$ cat src/rtl/sc_axi_master_bridge.sv
// Turns single transaction requests from the SystemC side into AXI4 INCR bursts, one outstanding.
// Latency: request handshake -> awvalid/arvalid two cycles later; read beats and B pass straight to rsp.
// Backpressure: req_ready only in IDLE; W and R/B streams pass ready through combinationally.
module sc_axi_master_bridge #(
    parameter int DATA_WIDTH = 64,
    parameter int ADDR_WIDTH = 40,
    parameter int ID_WIDTH   = 12,
    parameter int CNT_WIDTH  = 16
) (
    input  logic                      clk,
    input  logic                      rst_n,

    input  logic                      req_valid,
    output logic                      req_ready,
    input  logic                      req_we,
    input  logic [ADDR_WIDTH-1:0]     req_addr,
    input  logic [ID_WIDTH-1:0]       req_id,
    input  logic [7:0]                req_len,

    input  logic                      wr_valid,
    output logic                      wr_ready,
    input  logic [DATA_WIDTH-1:0]     wr_data,
    input  logic [DATA_WIDTH/8-1:0]   wr_strb,

    output logic                      rsp_valid,
    input  logic                      rsp_ready,
    output logic [DATA_WIDTH-1:0]     rsp_data,
    output logic [ID_WIDTH-1:0]       rsp_id,
    output logic [1:0]                rsp_resp,
    output logic                      rsp_last,
    output logic                      rsp_we,

    output logic [ID_WIDTH-1:0]       axi_awid,
    output logic [ADDR_WIDTH-1:0]     axi_awaddr,
    output logic [7:0]                axi_awlen,
    output logic [2:0]                axi_awsize,
    output logic [1:0]                axi_awburst,
    output logic                      axi_awlock,
    output logic [3:0]                axi_awcache,
    output logic [2:0]                axi_awprot,
    output logic [3:0]                axi_awqos,
    output logic                      axi_awvalid,
    input  logic                      axi_awready,

    output logic [DATA_WIDTH-1:0]     axi_wdata,
    output logic [DATA_WIDTH/8-1:0]   axi_wstrb,
    output logic                      axi_wlast,
    output logic                      axi_wvalid,
    input  logic                      axi_wready,

    input  logic [ID_WIDTH-1:0]       axi_bid,
    input  logic [1:0]                axi_bresp,
    input  logic                      axi_bvalid,
    output logic                      axi_bready,

    output logic [ID_WIDTH-1:0]       axi_arid,
    output logic [ADDR_WIDTH-1:0]     axi_araddr,
    output logic [7:0]                axi_arlen,
    output logic [2:0]                axi_arsize,
    output logic [1:0]                axi_arburst,
    output logic                      axi_arlock,
    output logic [3:0]                axi_arcache,
    output logic [2:0]                axi_arprot,
    output logic [3:0]                axi_arqos,
    output logic                      axi_arvalid,
    input  logic                      axi_arready,

    input  logic [ID_WIDTH-1:0]       axi_rid,
    input  logic [DATA_WIDTH-1:0]     axi_rdata,
    input  logic [1:0]                axi_rresp,
    input  logic                      axi_rlast,
    input  logic                      axi_rvalid,
    output logic                      axi_rready,

    output logic                      busy,
    output logic                      len_err,
    output logic [CNT_WIDTH-1:0]      wr_txn_cnt,
    output logic [CNT_WIDTH-1:0]      rd_txn_cnt
);

    localparam logic [2:0] IDLE    = 3'd0;
    localparam logic [2:0] CHK     = 3'd1;
    localparam logic [2:0] WR_ADDR = 3'd2;
    localparam logic [2:0] WR_DATA = 3'd3;
    localparam logic [2:0] WR_RESP = 3'd4;
    localparam logic [2:0] RD_ADDR = 3'd5;
    localparam logic [2:0] RD_DATA = 3'd6;
    localparam logic [2:0] ERR_RSP = 3'd7;

    logic [2:0]            state;
    logic [2:0]            state_nxt;
    logic                  we_q;
    logic [ADDR_WIDTH-1:0] addr_q;
    logic [ID_WIDTH-1:0]   id_q;
    logic [7:0]            len_q;
    logic [7:0]            beat_cnt;
    logic [12:0]           end_off;
    logic                  chk_err;
    logic                  beat_is_last;
    logic                  w_hs;
    logic                  r_hs;
    logic                  b_hs;

    // Offset one past the burst within its 4 KB page; exactly 4096 is still legal.
    assign end_off      = {1'b0, addr_q[11:0]} + (({5'd0, len_q} + 13'd1) << 3);
    assign chk_err      = (addr_q[2:0] != 3'd0) || (end_off > 13'd4096);
    assign beat_is_last = (beat_cnt == len_q);

    assign req_ready    = (state == IDLE);
    assign busy         = (state != IDLE);

    assign axi_awid     = id_q;
    assign axi_awaddr   = addr_q;
    assign axi_awlen    = len_q;
    assign axi_awsize   = 3'b011;
    assign axi_awburst  = 2'b01;
    assign axi_awlock   = 1'b0;
    assign axi_awcache  = 4'd0;
    assign axi_awprot   = 3'd0;
    assign axi_awqos    = 4'd0;
    assign axi_awvalid  = (state == WR_ADDR);

    assign axi_arid     = id_q;
    assign axi_araddr   = addr_q;
    assign axi_arlen    = len_q;
    assign axi_arsize   = 3'b011;
    assign axi_arburst  = 2'b01;
    assign axi_arlock   = 1'b0;
    assign axi_arcache  = 4'd0;
    assign axi_arprot   = 3'd0;
    assign axi_arqos    = 4'd0;
    assign axi_arvalid  = (state == RD_ADDR);

    assign axi_wdata    = wr_data;
    assign axi_wstrb    = wr_strb;
    assign axi_wlast    = beat_is_last;
    assign axi_wvalid   = (state == WR_DATA) && wr_valid;
    assign wr_ready     = (state == WR_DATA) && axi_wready;

    assign axi_bready   = (state == WR_RESP) && rsp_ready;
    assign axi_rready   = (state == RD_DATA) && rsp_ready;

    assign w_hs = axi_wvalid && axi_wready;
    assign r_hs = axi_rvalid && axi_rready;
    assign b_hs = axi_bvalid && axi_bready;

    always_comb begin
        state_nxt = state;
        case (state)
            IDLE:    if (req_valid) state_nxt = CHK;
            CHK:     state_nxt = chk_err ? ERR_RSP : (we_q ? WR_ADDR : RD_ADDR);
            WR_ADDR: if (axi_awready) state_nxt = WR_DATA;
            WR_DATA: if (w_hs && beat_is_last) state_nxt = WR_RESP;
            WR_RESP: if (b_hs) state_nxt = IDLE;
            RD_ADDR: if (axi_arready) state_nxt = RD_DATA;
            RD_DATA: if (r_hs && axi_rlast) state_nxt = IDLE;
            ERR_RSP: if (rsp_ready) state_nxt = IDLE;
            default: state_nxt = IDLE;
        endcase
    end

    always_comb begin
        rsp_valid = 1'b0;
        rsp_data  = '0;
        rsp_id    = '0;
        rsp_resp  = 2'b00;
        rsp_last  = 1'b0;
        rsp_we    = 1'b0;
        case (state)
            WR_RESP: begin
                rsp_valid = axi_bvalid;
                rsp_id    = axi_bid;
                rsp_resp  = axi_bresp;
                rsp_last  = 1'b1;
                rsp_we    = 1'b1;
            end
            RD_DATA: begin
                rsp_valid = axi_rvalid;
                rsp_data  = axi_rdata;
                rsp_id    = axi_rid;
                rsp_resp  = axi_rresp;
                rsp_last  = axi_rlast;
            end
            ERR_RSP: begin
                rsp_valid = 1'b1;
                rsp_id    = id_q;
                rsp_resp  = 2'b10;
                rsp_last  = 1'b1;
                rsp_we    = we_q;
            end
            default: ;
        endcase
    end

    always_ff @(posedge clk or negedge rst_n) begin
        if (!rst_n) begin
            state      <= IDLE;
            we_q       <= 1'b0;
            addr_q     <= '0;
            id_q       <= '0;
            len_q      <= 8'd0;
            beat_cnt   <= 8'd0;
            len_err    <= 1'b0;
            wr_txn_cnt <= '0;
            rd_txn_cnt <= '0;
        end else begin
            state   <= state_nxt;
            len_err <= 1'b0;
            if ((state == IDLE) && req_valid) begin
                we_q     <= req_we;
                addr_q   <= req_addr;
                id_q     <= req_id;
                len_q    <= req_len;
                beat_cnt <= 8'd0;
            end
            if ((state == WR_DATA) && w_hs) begin
                beat_cnt <= beat_cnt + 8'd1;
            end
            if ((state == WR_RESP) && b_hs) begin
                wr_txn_cnt <= wr_txn_cnt + CNT_WIDTH'(1);
            end
            // The slave's rlast ends the burst; a disagreeing beat count is only flagged.
            if ((state == RD_DATA) && r_hs) begin
                beat_cnt <= beat_cnt + 8'd1;
                len_err  <= (axi_rlast != beat_is_last);
                if (axi_rlast) begin
                    rd_txn_cnt <= rd_txn_cnt + CNT_WIDTH'(1);
                end
            end
        end
    end

endmodule

$ cat config.mk
export PLATFORM = ihp-sg13g2
export DESIGN_NAME = sc_axi_master_bridge
export DESIGN_NICKNAME = d
export VERILOG_FILES = /design/src/rtl/sc_axi_master_bridge.sv
export SDC_FILE = /design/constraint.sdc
export NUM_CORES = 1
export LEC_CHECK = 0
export BUFFER_PORTS_ARGS = -buffer_cell sg13g2_buf_4
export CAP_MARGIN = 15
export CELL_PAD_IN_SITES_DETAIL_PLACEMENT = 0
export CELL_PAD_IN_SITES_GLOBAL_PLACEMENT = 1
export CORE_MARGIN = 18
export CORE_UTILIZATION = 32
export CTS_BUF_LIST = sg13g2_buf_4 sg13g2_buf_8
export DETAILED_ROUTE_END_ITERATION = 6
export HOLD_SLACK_MARGIN = 0.12
export MAX_ROUTING_LAYER = Metal4
export PLACE_DENSITY = 0.95
export RECOVER_POWER = 50
export SKIP_LAST_GASP = 1
export SLEW_MARGIN = 20
export SYNTH_ARGS = -nofsm -noshare
export SYNTH_HDL_FRONTEND = slang
export SYNTH_SLANG_ARGS = --single-unit
$ cat constraint.sdc
create_clock -name clk -period 5.2 [get_ports clk]
set_input_delay 0.52 -clock clk [delete_from_list [all_inputs] [get_ports clk]]
set_output_delay 0.52 -clock clk [all_outputs]
set_load 0.01 [all_outputs]
==> flow_summary.json, run 1 <==
{
  "status": "complete, but fails checks",
  "violations": "fanout limit",
  "antenna_left": 0,
  "hold_viol": 0,
  "place_area_mm2": 0.0167,
  "worstSkewPairLatency_ns": 0.24,
  "syn2layout_area_growth_pct": 43.2,
  "maxSlewHeadroom_pct": 83.8,
  "dr_total_vias": 5652,
  "clock-root-buffer": "buf_8",
  "hp-class": "register to register",
  "dp_slack_ns": 2.98,
  "drt_iter0_drc": 347,
  "hold_end": "wr_txn_cnt[15]",
  "power_density_mw_per_mm2": 231,
  "synth-seq-cells": 105,
  "setup_viol": 0,
  "synth_top_area_share_pct": 43.8,
  "crit_path_start_kind": "register",
  "fin_area_mm2": 0.0168,
  "grt_max_degree": 17,
  "synthCells": 762,
  "critical_path_class": "register to primary output",
  "mostFrequentLayoutCells": "buf_4, dfrbpq_1, buf_1, dlygate4sd2_1, mux2_1",
  "ios": 585,
  "antenna_found_initial": 0,
  "cts_resized": 0,
  "worst_slew_pin_slew_ns": 0.406,
  "rows": 50,
  "cts.sinks": 105,
  "grt_pass1_wl_um": 50800,
  "final_common_cell": "buf_4",
  "drc": 0,
  "cts_buffer_depth": 2,
  "switching_power_mw": 1.20,
  "crit_arrival_ns": 1.74,
  "layout_worst_path_cycle_share_pct": 43.5,
  "internal_power_mw": 2.68,
  "drv_fanout": 1,
  "slew_viol_final": 0,
  "worstReg2RegStart": "axi_arlen[2]",
  "n_fill_cell": 2126,
  "drive_above_1_share_pct": 28.0,
  "dieArea_mm2": 0.0518,
  "layout_setup_ws_ns": 2.94,
  "portBuffers": 406,
  "combinationalPowerShare_pct": 45.7,
  "cts_buffers": 17,
  "worstPathMaxFanout": 8,
  "grt_pass1_vias": 6196,
  "totalWireLength_um": 36300,
  "power_mw": 3.89,
  "hold_start": "wr_txn_cnt[15]",
  "htreeDepth": 4,
  "setup-tns-final_ns": 0,
  "grt-ovfl-total": 0,
  "p_leak_nw": 1330,
  "fmax_ghz": 0.442,
  "clkPwrFrac_pct": 11.4,
  "required_ns": 4.68,
  "nets": 1302,
  "start_util_pct": 32.5,
  "n_tap_cell": 0,
  "yosysSeqAreaShare_pct": 43.8,
  "via_per_inst": 5.28,
  "die_height_um": 228,
  "track_usage_pct": 12.3,
  "r2r_setup_slack_ns": 3.03,
  "routabilityCongestion": 0.786,
  "diodes": 0,
  "core_mm2": 0.0361,
  "final.setup_skew_ns": 0.00590,
  "end_kind": "primary output",
  "swShare_pct": 31.0,
  "cts_setup_buffers": 0,
  "cts_tree": "built",
  "routedWlPerCell_um": 33.9,
  "yosysTopAreaCell": "dfrbpq_1",
  "yosysUniqueCellTypes": 32,
  "vdd_drop_max_mv": 2.24,
  "first_pass_iters": 4,
  "ys_warn_count": 1,
  "hold_buffers": 0,
  "holdPathStages": 1,
  "maxCapViolCount": 0,
  "path_clk_slew_ns": 0.03,
  "min_period_ns": 2.26,
  "timing.rr.end": "state[0]",
  "r2r_cells": 10,
  "grt_setup_unrepaired": "false",
  "synth_area_mm2": 0.0117,
  "die_w_um": 228,
  "seq_power_share_pct": 42.9,
  "avgSynthCellArea_um2": 15.4,
  "holdWs_ns": 0.277,
  "hpwl_um": 31800,
  "synthTopCellsByArea": "dfrbpq_1, buf_1, mux2_1"
}
[routing by layer]
| metal | part of all wire (%) | wire length, µm | global-route usage [%] |
|---|---|---|---|
| Metal5 | 0 | 0 | - |
| Metal3 | 52 | 18700 | 16.2 |
| Metal4 | 1.8 | 671 | 0.398 |
| Metal2 | 47 | 16900 | 19.2 |
[per-stage QoR]
step / std cells / util (%)
6_report: 1071 / 46.6
5_1_grt: 1071 / 46.6
4_1_cts: 1071 / 47.5
3_5_place_dp: 1047 / 46.3
3_3_place_gp: 1047 / 46.3
2_1_floorplan: 794 / -
[registers in the layout (all words and copies together), names as in the netlist]
name and flops:
wr_txn_cnt 16, axi_arlen 8, beat_cnt 8, axi_arid 12
len_err 1, axi_araddr 40, state 3, rd_txn_cnt 16
we_q 1
[cell type report]
cell class              count  area [µm²]  area share, %
flip-flops and latches    105        5140           30.6
repair buffers            464        5990           35.6
tie cells                  34         247           1.47
inverters                  21         114          0.680
multi-input cells         423        4890           29.1
clock inverters             7        38.1          0.227
clock buffers              17         401           2.38
[worst max-delay path, cell delays in order (launching register included)]
cell and delay (ns):
dfrbpq_1 0.25, buf_1 0.19, inv_1 0.17, nor2_1 0.28, buf_1 0.22, buf_1 0.17, and2_1 0.12, buf_4 0.09
[cell usage after synthesis]
master	n
buf_1	205
dfrbpq_1	105
mux2_1	77
and2_1	70
nand2_1	38
nor2_1	36
xnor2_1	35
o21ai_1	25
nand3_1	22
inv_1	21
xor2_1	20
nor3_1	17
a21oi_1	15
a22oi_1	14
nand4_1	13
and3_1	8
a221oi_1	6
a21o_1	5
and4_1	4
nor4_1	4
buf_2	3
nand3b_1	3
nor2_2	3
or2_1	3
buf_8	2
nand2b_1	2
buf_4	1
nand2b_2	1
nor2b_1	1
nor4_2	1
tiehi	1
tielo	1
[how the worst max path moves through the flow]
stage	from	endpoint	slack [ns]	cells after the start
floorplan	axi_bvalid	wr_txn_cnt[15]	3.29	10
global placement	rsp_ready	wr_txn_cnt[15]	3.00	10
detailed placement	rsp_ready	wr_txn_cnt[15]	2.98	10
CTS	state[2]	rsp_data[36]	2.90	7
global route	state[2]	rsp_data[30]	2.74	7
finish	state[2]	rsp_data[45]	2.94	7
[logic make-up (layout without fill, tap and decap cells)]
kind of cell,Yosys count,count (layout),synth area share (%)
AO/OA/AOI/OAI,65,65,5.67
multiplexers,77,77,11.9
buffers and inverters,232,509,14.4
AND/OR/NAND/NOR,226,226,17.3
XOR/XNOR,55,55,6.80
flip-flops,105,105,43.8
other,2,34,0.124
[power by group through the flow]
stage	Combinational, mW	Sequential (mW)	Clock [mW]
after global placement	1.87	1.71	0
after global routing	1.93	1.71	0.488
after detailed placement	1.89	1.71	0
after CTS	1.90	1.70	0.460
after floorplan	0.975	1.66	0
final	1.78	1.67	0.445
(Power assumes the default switching activity.)
==> run 2, diff against run 1 <==
--- a/config.mk
+++ b/config.mk
@@ -10,7 +10,7 @@
 export CELL_PAD_IN_SITES_DETAIL_PLACEMENT = 0
 export CELL_PAD_IN_SITES_GLOBAL_PLACEMENT = 1
 export CORE_MARGIN = 18
-export CORE_UTILIZATION = 32
+export CORE_UTILIZATION = 30
 export CTS_BUF_LIST = sg13g2_buf_4 sg13g2_buf_8
 export DETAILED_ROUTE_END_ITERATION = 6
 export HOLD_SLACK_MARGIN = 0.12
==> constraint.sdc (replaced) <==
create_clock -name clk -period 2.17 [get_ports clk]
set_input_delay 0.217 -clock clk [delete_from_list [all_inputs] [get_ports clk]]
set_output_delay 0.217 -clock clk [all_outputs]
set_load 0.01 [all_outputs]
==> run 2 against run 1 <==
Against the previous run: the flow still finishes with violations (fanout limit); non-clock buffer count up 10; count of clock-buffer cells in the layout unchanged; sequential share of layout area is 0.24 points lower; critical path depth up 4; total power rose by 140%; routed wire length up 2.9%; global-route usage decreased by 0.25 points; worst hold slack lost 0.11 ns; first-iteration DRC count down 19%; combinational power increased by 150%; design area grew 0.78%; die area up 5.6%; critical path type is now register to register; largest power group unchanged.
==> flow_summary.json, run 2 (synthesis gave the netlist of run 1 again) <==
{
  "portBuffers": 406,
  "worst_slew_pin_slew_ns": 0.334,
  "totalWireLength_um": 37400,
  "worstPathCellList": "buf_1 > a21oi_1 > a221oi_1 > buf_1 > nand4_1 > nor2b_1 > a21o_1 > a221oi_1 > a221oi_1 > nor3_1 > a21oi_1",
  "hold_buffers": 0,
  "die_height_um": 234,
  "cts_buffers": 17,
  "seq_power_share_pct": 42.4,
  "worstPathMaxFanout": 8,
  "core_mm2": 0.0388,
  "mostFrequentLayoutCells": "buf_4, dfrbpq_1, buf_1, mux2_1, and2_1",
  "internal_power_mw": 6.52,
  "wl_metal2_um": 20400,
  "cts.sinks": 105,
  "crit_buf_inv": 2,
  "cp_top_family": "compound AO/OA/AOI/OAI gates",
  "start_util_pct": 30.3,
  "slowest_stage": "dfrbpq_1",
  "wl_metal4_um": 393,
  "grt_pass1_wl_um": 53400,
  "cts_resized": 0,
  "drv_fanout": 1,
  "drc": 0,
  "power_density_mw_per_mm2": 561,
  "hold_viol": 0,
  "cts_buffer_depth": 2,
  "antenna_found_initial": 0,
  "routedWlPerCell_um": 34.6,
  "crit_path_start_kind": "register",
  "combinationalPowerShare_pct": 46.4,
  "path_clk_slew_ns": 0.03,
  "crit_arrival_ns": 2.08,
  "clkPwrFrac_pct": 11.2,
  "first_pass_iters": 4,
  "final.setup_skew_ns": 0.00699,
  "grt_pass1_vias": 6541,
  "hp-class": "input pin to register",
  "min_period_ns": 1.98,
  "hpwl_um": 32700,
  "via_per_inst": 5.49,
  "final_core_util_pct": 43.7,
  "setup-tns-final_ns": 0,
  "grt_setup_unrepaired": "false",
  "maxSlewHeadroom_pct": 86.7,
  "switching_power_mw": 2.99,
  "htreeDepth": 4,
  "setup_viol": 0,
  "syn2layout_area_growth_pct": 44.4,
  "nets": 1312,
  "fmax_ghz": 0.506,
  "die_w_um": 234,
  "end_kind": "register",
  "track_usage_pct": 12.0,
  "final_common_cell": "buf_4",
  "drt_iter0_drc": 281,
  "wl_metal3_um": 16600,
  "n_fill_cell": 2342,
  "largest_register_ff_count": 40,
  "grt-ovfl-total": 0,
  "status": "complete, but fails checks",
  "p_leak_nw": 1500,
  "drive_above_1_share_pct": 31.3,
  "dr_total_vias": 5930,
  "max_stage_delay_ns": 0.25,
  "diodes": 0,
  "clock-root-buffer": "buf_8",
  "n_tap_cell": 0,
  "swShare_pct": 31.4,
  "rows": 52,
  "grt_max_degree": 17,
  "vdd_drop_max_mv": 9.59,
  "slew_viol_final": 0,
  "maxCapViolCount": 0,
  "cts_tree": "built",
  "violations": "fanout limit",
  "antenna_left": 0,
  "critical_path_class": "register to register",
  "required_ns": 2.27,
  "ios": 585,
  "routabilityCongestion": 0.775,
  "crit_top_cell": "a221oi_1",
  "worstSkewPairLatency_ns": 0.23,
  "holdWs_ns": 0.165,
  "cts_setup_buffers": 0,
  "dieArea_mm2": 0.0547,
  "layout_worst_path_cycle_share_pct": 91.1
}
run 2: worst paths after layout:
path | startpoint | endpoint | slack, ns | cells after the start
max | axi_arlen[2] | state[2] | 0.19 | 11
min | axi_rvalid | len_err | 0.17 | 2
max reg2reg | axi_arlen[2] | state[2] | 0.19 | 11
min reg2reg | rd_txn_cnt[12] | rd_txn_cnt[12] | 0.28 | 1
max in group asynchronous | rst_n | rd_txn_cnt[3] | 1.07 | 4
min in group asynchronous | rst_n | axi_araddr[6] | 0.33 | 1
run 2: layout make-up:
cell class,count,area [µm²],area share (%)
tie,34,247,1.46
multi-input combinational,423,4890,28.9
sequential,105,5140,30.3
inverter,21,114,0.674
clock buffer,17,401,2.37
timing repair buffer,474,6110,36.1
clock inverter,7,38.1,0.225
run 2: metrics by stage:
| stage | total power, mW | std cells | area [µm²] | setup WS [ns] |
|---|---|---|---|---|
| final | 9.51 | 1081 | 17000 | 0.194 |
| after global routing | 10.1 | 1081 | 17000 | 0.0107 |
| after floorplan | 6.30 | 794 | 12000 | 0.423 |
| after detailed placement | 8.73 | 1057 | 16800 | 0.216 |
| after CTS | 9.83 | 1081 | 17200 | 0.180 |
| after global placement | 8.64 | 1057 | 16800 | 0.265 |
run 2: power groups by stage:
stage / clock network (mW) / logic, mW / registers (mW)
floorplan: 0 / 2.34 / 3.97
global placement: 0 / 4.55 / 4.09
detailed placement: 0 / 4.62 / 4.11
CTS: 1.11 / 4.63 / 4.09
global route: 1.19 / 4.75 / 4.13
finish: 1.07 / 4.41 / 4.03
run 2: metal layers:
layer | up-vias | track usage [%] | part of all wire (%)
Metal5 | - | - | 0
Metal2 | 2795 | 21.3 | 55
Metal3 | 92 | 14.2 | 44
Metal4 | 0 | 0.0800 | 1.1
Metal1 | 3043 | - | -
run 2: worst register-to-register path: stages (launching register included):
cell and delay, ns:
dfrbpq_1 0.25, buf_1 0.20, a21oi_1 0.11, a221oi_1 0.17, buf_1 0.17, nand4_1 0.15, nor2b_1 0.11, a21o_1 0.13
a221oi_1 0.10, a221oi_1 0.17, nor3_1 0.17, a21oi_1 0.10
==> run 3, diff against run 2 <==
--- a/config.mk
+++ b/config.mk
@@ -15,7 +15,7 @@
 export DETAILED_ROUTE_END_ITERATION = 6
 export HOLD_SLACK_MARGIN = 0.12
 export MAX_ROUTING_LAYER = Metal4
-export PLACE_DENSITY = 0.95
+export PLACE_DENSITY = 0.92
 export RECOVER_POWER = 50
 export SKIP_LAST_GASP = 1
 export SLEW_MARGIN = 20
==> run 3 against run 2 <==
Against the previous run: the flow still finishes with violations (fanout limit); sequential power about the same; global-route usage decreased by 0.13 points; die area unchanged; maximum frequency about the same; combinational power decreased by 0.9%; flip-flop and latch count unchanged; final cell count decreased by 0.19%; critical path type unchanged; largest power group unchanged; highest routed layer unchanged.
==> flow_summary.json, run 3 (synthesis gave the netlist of run 1 again) <==
{
  "violations": "fanout limit",
  "fmax_ghz": 0.507,
  "wl_metal2_um": 19300,
  "holdPathStages": 2,
  "nets": 1310,
  "start_util_pct": 30.3,
  "clock-root-buffer": "buf_8",
  "multi_input_area_mm2": 0.00489,
  "ios": 585,
  "dieArea_mm2": 0.0547,
  "final.setup_skew_ns": 0.00590,
  "drt_iter0_drc": 261,
  "min_period_ns": 1.97,
  "dp_slack_ns": 0.217,
  "syn2layout_area_growth_pct": 44.2,
  "maxSlewHeadroom_pct": 87.8,
  "layout_worst_path_cycle_share_pct": 91.0,
  "worstSkewPairLatency_ns": 0.24,
  "grt_setup_unrepaired": "false",
  "worst_slew_pin_slew_ns": 0.307,
  "cts.sinks": 105,
  "n_tap_cell": 0,
  "maxCapViolCount": 0,
  "slew_viol_final": 0,
  "final_common_cell": "buf_4",
  "worstPathMaxFanout": 8,
  "grt_pass1_wl_um": 52100,
  "hold_viol": 0,
  "cts_buffers": 17,
  "largest_register_ff_count": 40,
  "via_per_inst": 5.45,
  "holdWs_ns": 0.159,
  "wl_metal3_um": 16700,
  "antenna_found_initial": 0,
  "routedWlPerCell_um": 33.9,
  "drive_above_1_share_pct": 31.5,
  "p_leak_nw": 1500,
  "totalWireLength_um": 36600,
  "diodes": 0,
  "seq_area_mm2": 0.00514,
  "r2r_cells": 10,
  "grt-ovfl-total": 0,
  "dr_total_vias": 5877,
  "grt_pass1_vias": 6449,
  "vdd_drop_max_mv": 9.41,
  "die_height_um": 234,
  "setup-tns-final_ns": 0,
  "drc": 0,
  "crit_path_start_kind": "register",
  "core_mm2": 0.0388,
  "crit_arrival_ns": 2.08,
  "final_cells": 1079,
  "cts_tree": "built",
  "path_clk_slew_ns": 0.04,
  "drv_fanout": 1,
  "mostFrequentLayoutCells": "buf_4, dfrbpq_1, buf_1, mux2_1, and2_1",
  "rows": 52,
  "wl_metal4_um": 624,
  "setup_viol": 0,
  "grt_max_degree": 17,
  "hold_buffers": 0,
  "first_pass_iters": 6,
  "required_ns": 2.28,
  "routabilityCongestion": 0.778,
  "status": "complete, but fails checks",
  "cts_setup_buffers": 0,
  "portBuffers": 406,
  "htreeDepth": 4,
  "critical_path_class": "register to register",
  "cts_resized": 0,
  "antenna_left": 0,
  "track_usage_pct": 11.9,
  "place_inst": 1055,
  "power_mw": 9.47,
  "power_density_mw_per_mm2": 559,
  "layout_setup_ws_ns": 0.196,
  "n_fill_cell": 2323,
  "cts_buffer_depth": 2,
  "hpwl_um": 31900,
  "die_w_um": 234,
  "hp-class": "input pin to register",
  "end_kind": "register"
}
run 3: changes by cell type in the layout (fill, tap and decap cells not counted), sizes merged:
| cell | delta |
|---|---|
| dlygate4sd2 | -2 |
run 3: final timing paths:
path,start,to,slack [ns]
worst max-delay path,axi_arlen[2],state[2],0.20
worst min-delay path,axi_rvalid,len_err,0.16
worst max register to register,axi_arlen[2],state[2],0.20
worst min register to register,rd_txn_cnt[15],rd_txn_cnt[15],0.27
max in group asynchronous,rst_n,rd_txn_cnt[4],1.06
min in group asynchronous,rst_n,beat_cnt[6],0.35
run 3: routing by layer:
layer	global-route usage, %	part of all wire [%]
Metal3	14.2	46
Metal4	0.136	1.7
Metal5	-	0
Metal2	20.8	53
run 3: worst max-delay path, stage by stage, from the launching register on:
cell and delay, ns:
dfrbpq_1 0.25, buf_1 0.20, nand4_1 0.28, mux2_1 0.19, a221oi_1 0.15, a21o_1 0.12
nand2_1 0.06, a221oi_1 0.16, a221oi_1 0.17, nor3_1 0.19, a21oi_1 0.09
run 3: through the flow:
stage	area, µm²	util, %
2_1_floorplan	12000	-
3_5_place_dp	16800	43.3
6_report	16900	43.7
5_1_grt	16900	43.7
3_3_place_gp	16800	43.3
4_1_cts	17200	44.4
run 3: area by class of cell:
cell class | count | area share (%)
tie | 34 | 1.46
inverter | 21 | 0.675
sequential | 105 | 30.4
timing repair buffer | 472 | 36.0
clock inverter | 7 | 0.225
clock buffer | 17 | 2.37
multi-input combinational | 423 | 28.9
run 3: where the power goes:
part           internal [mW]  switching (mW)
Clock                  0.582           0.493
Combinational           2.38            1.99
Sequential              3.55           0.475
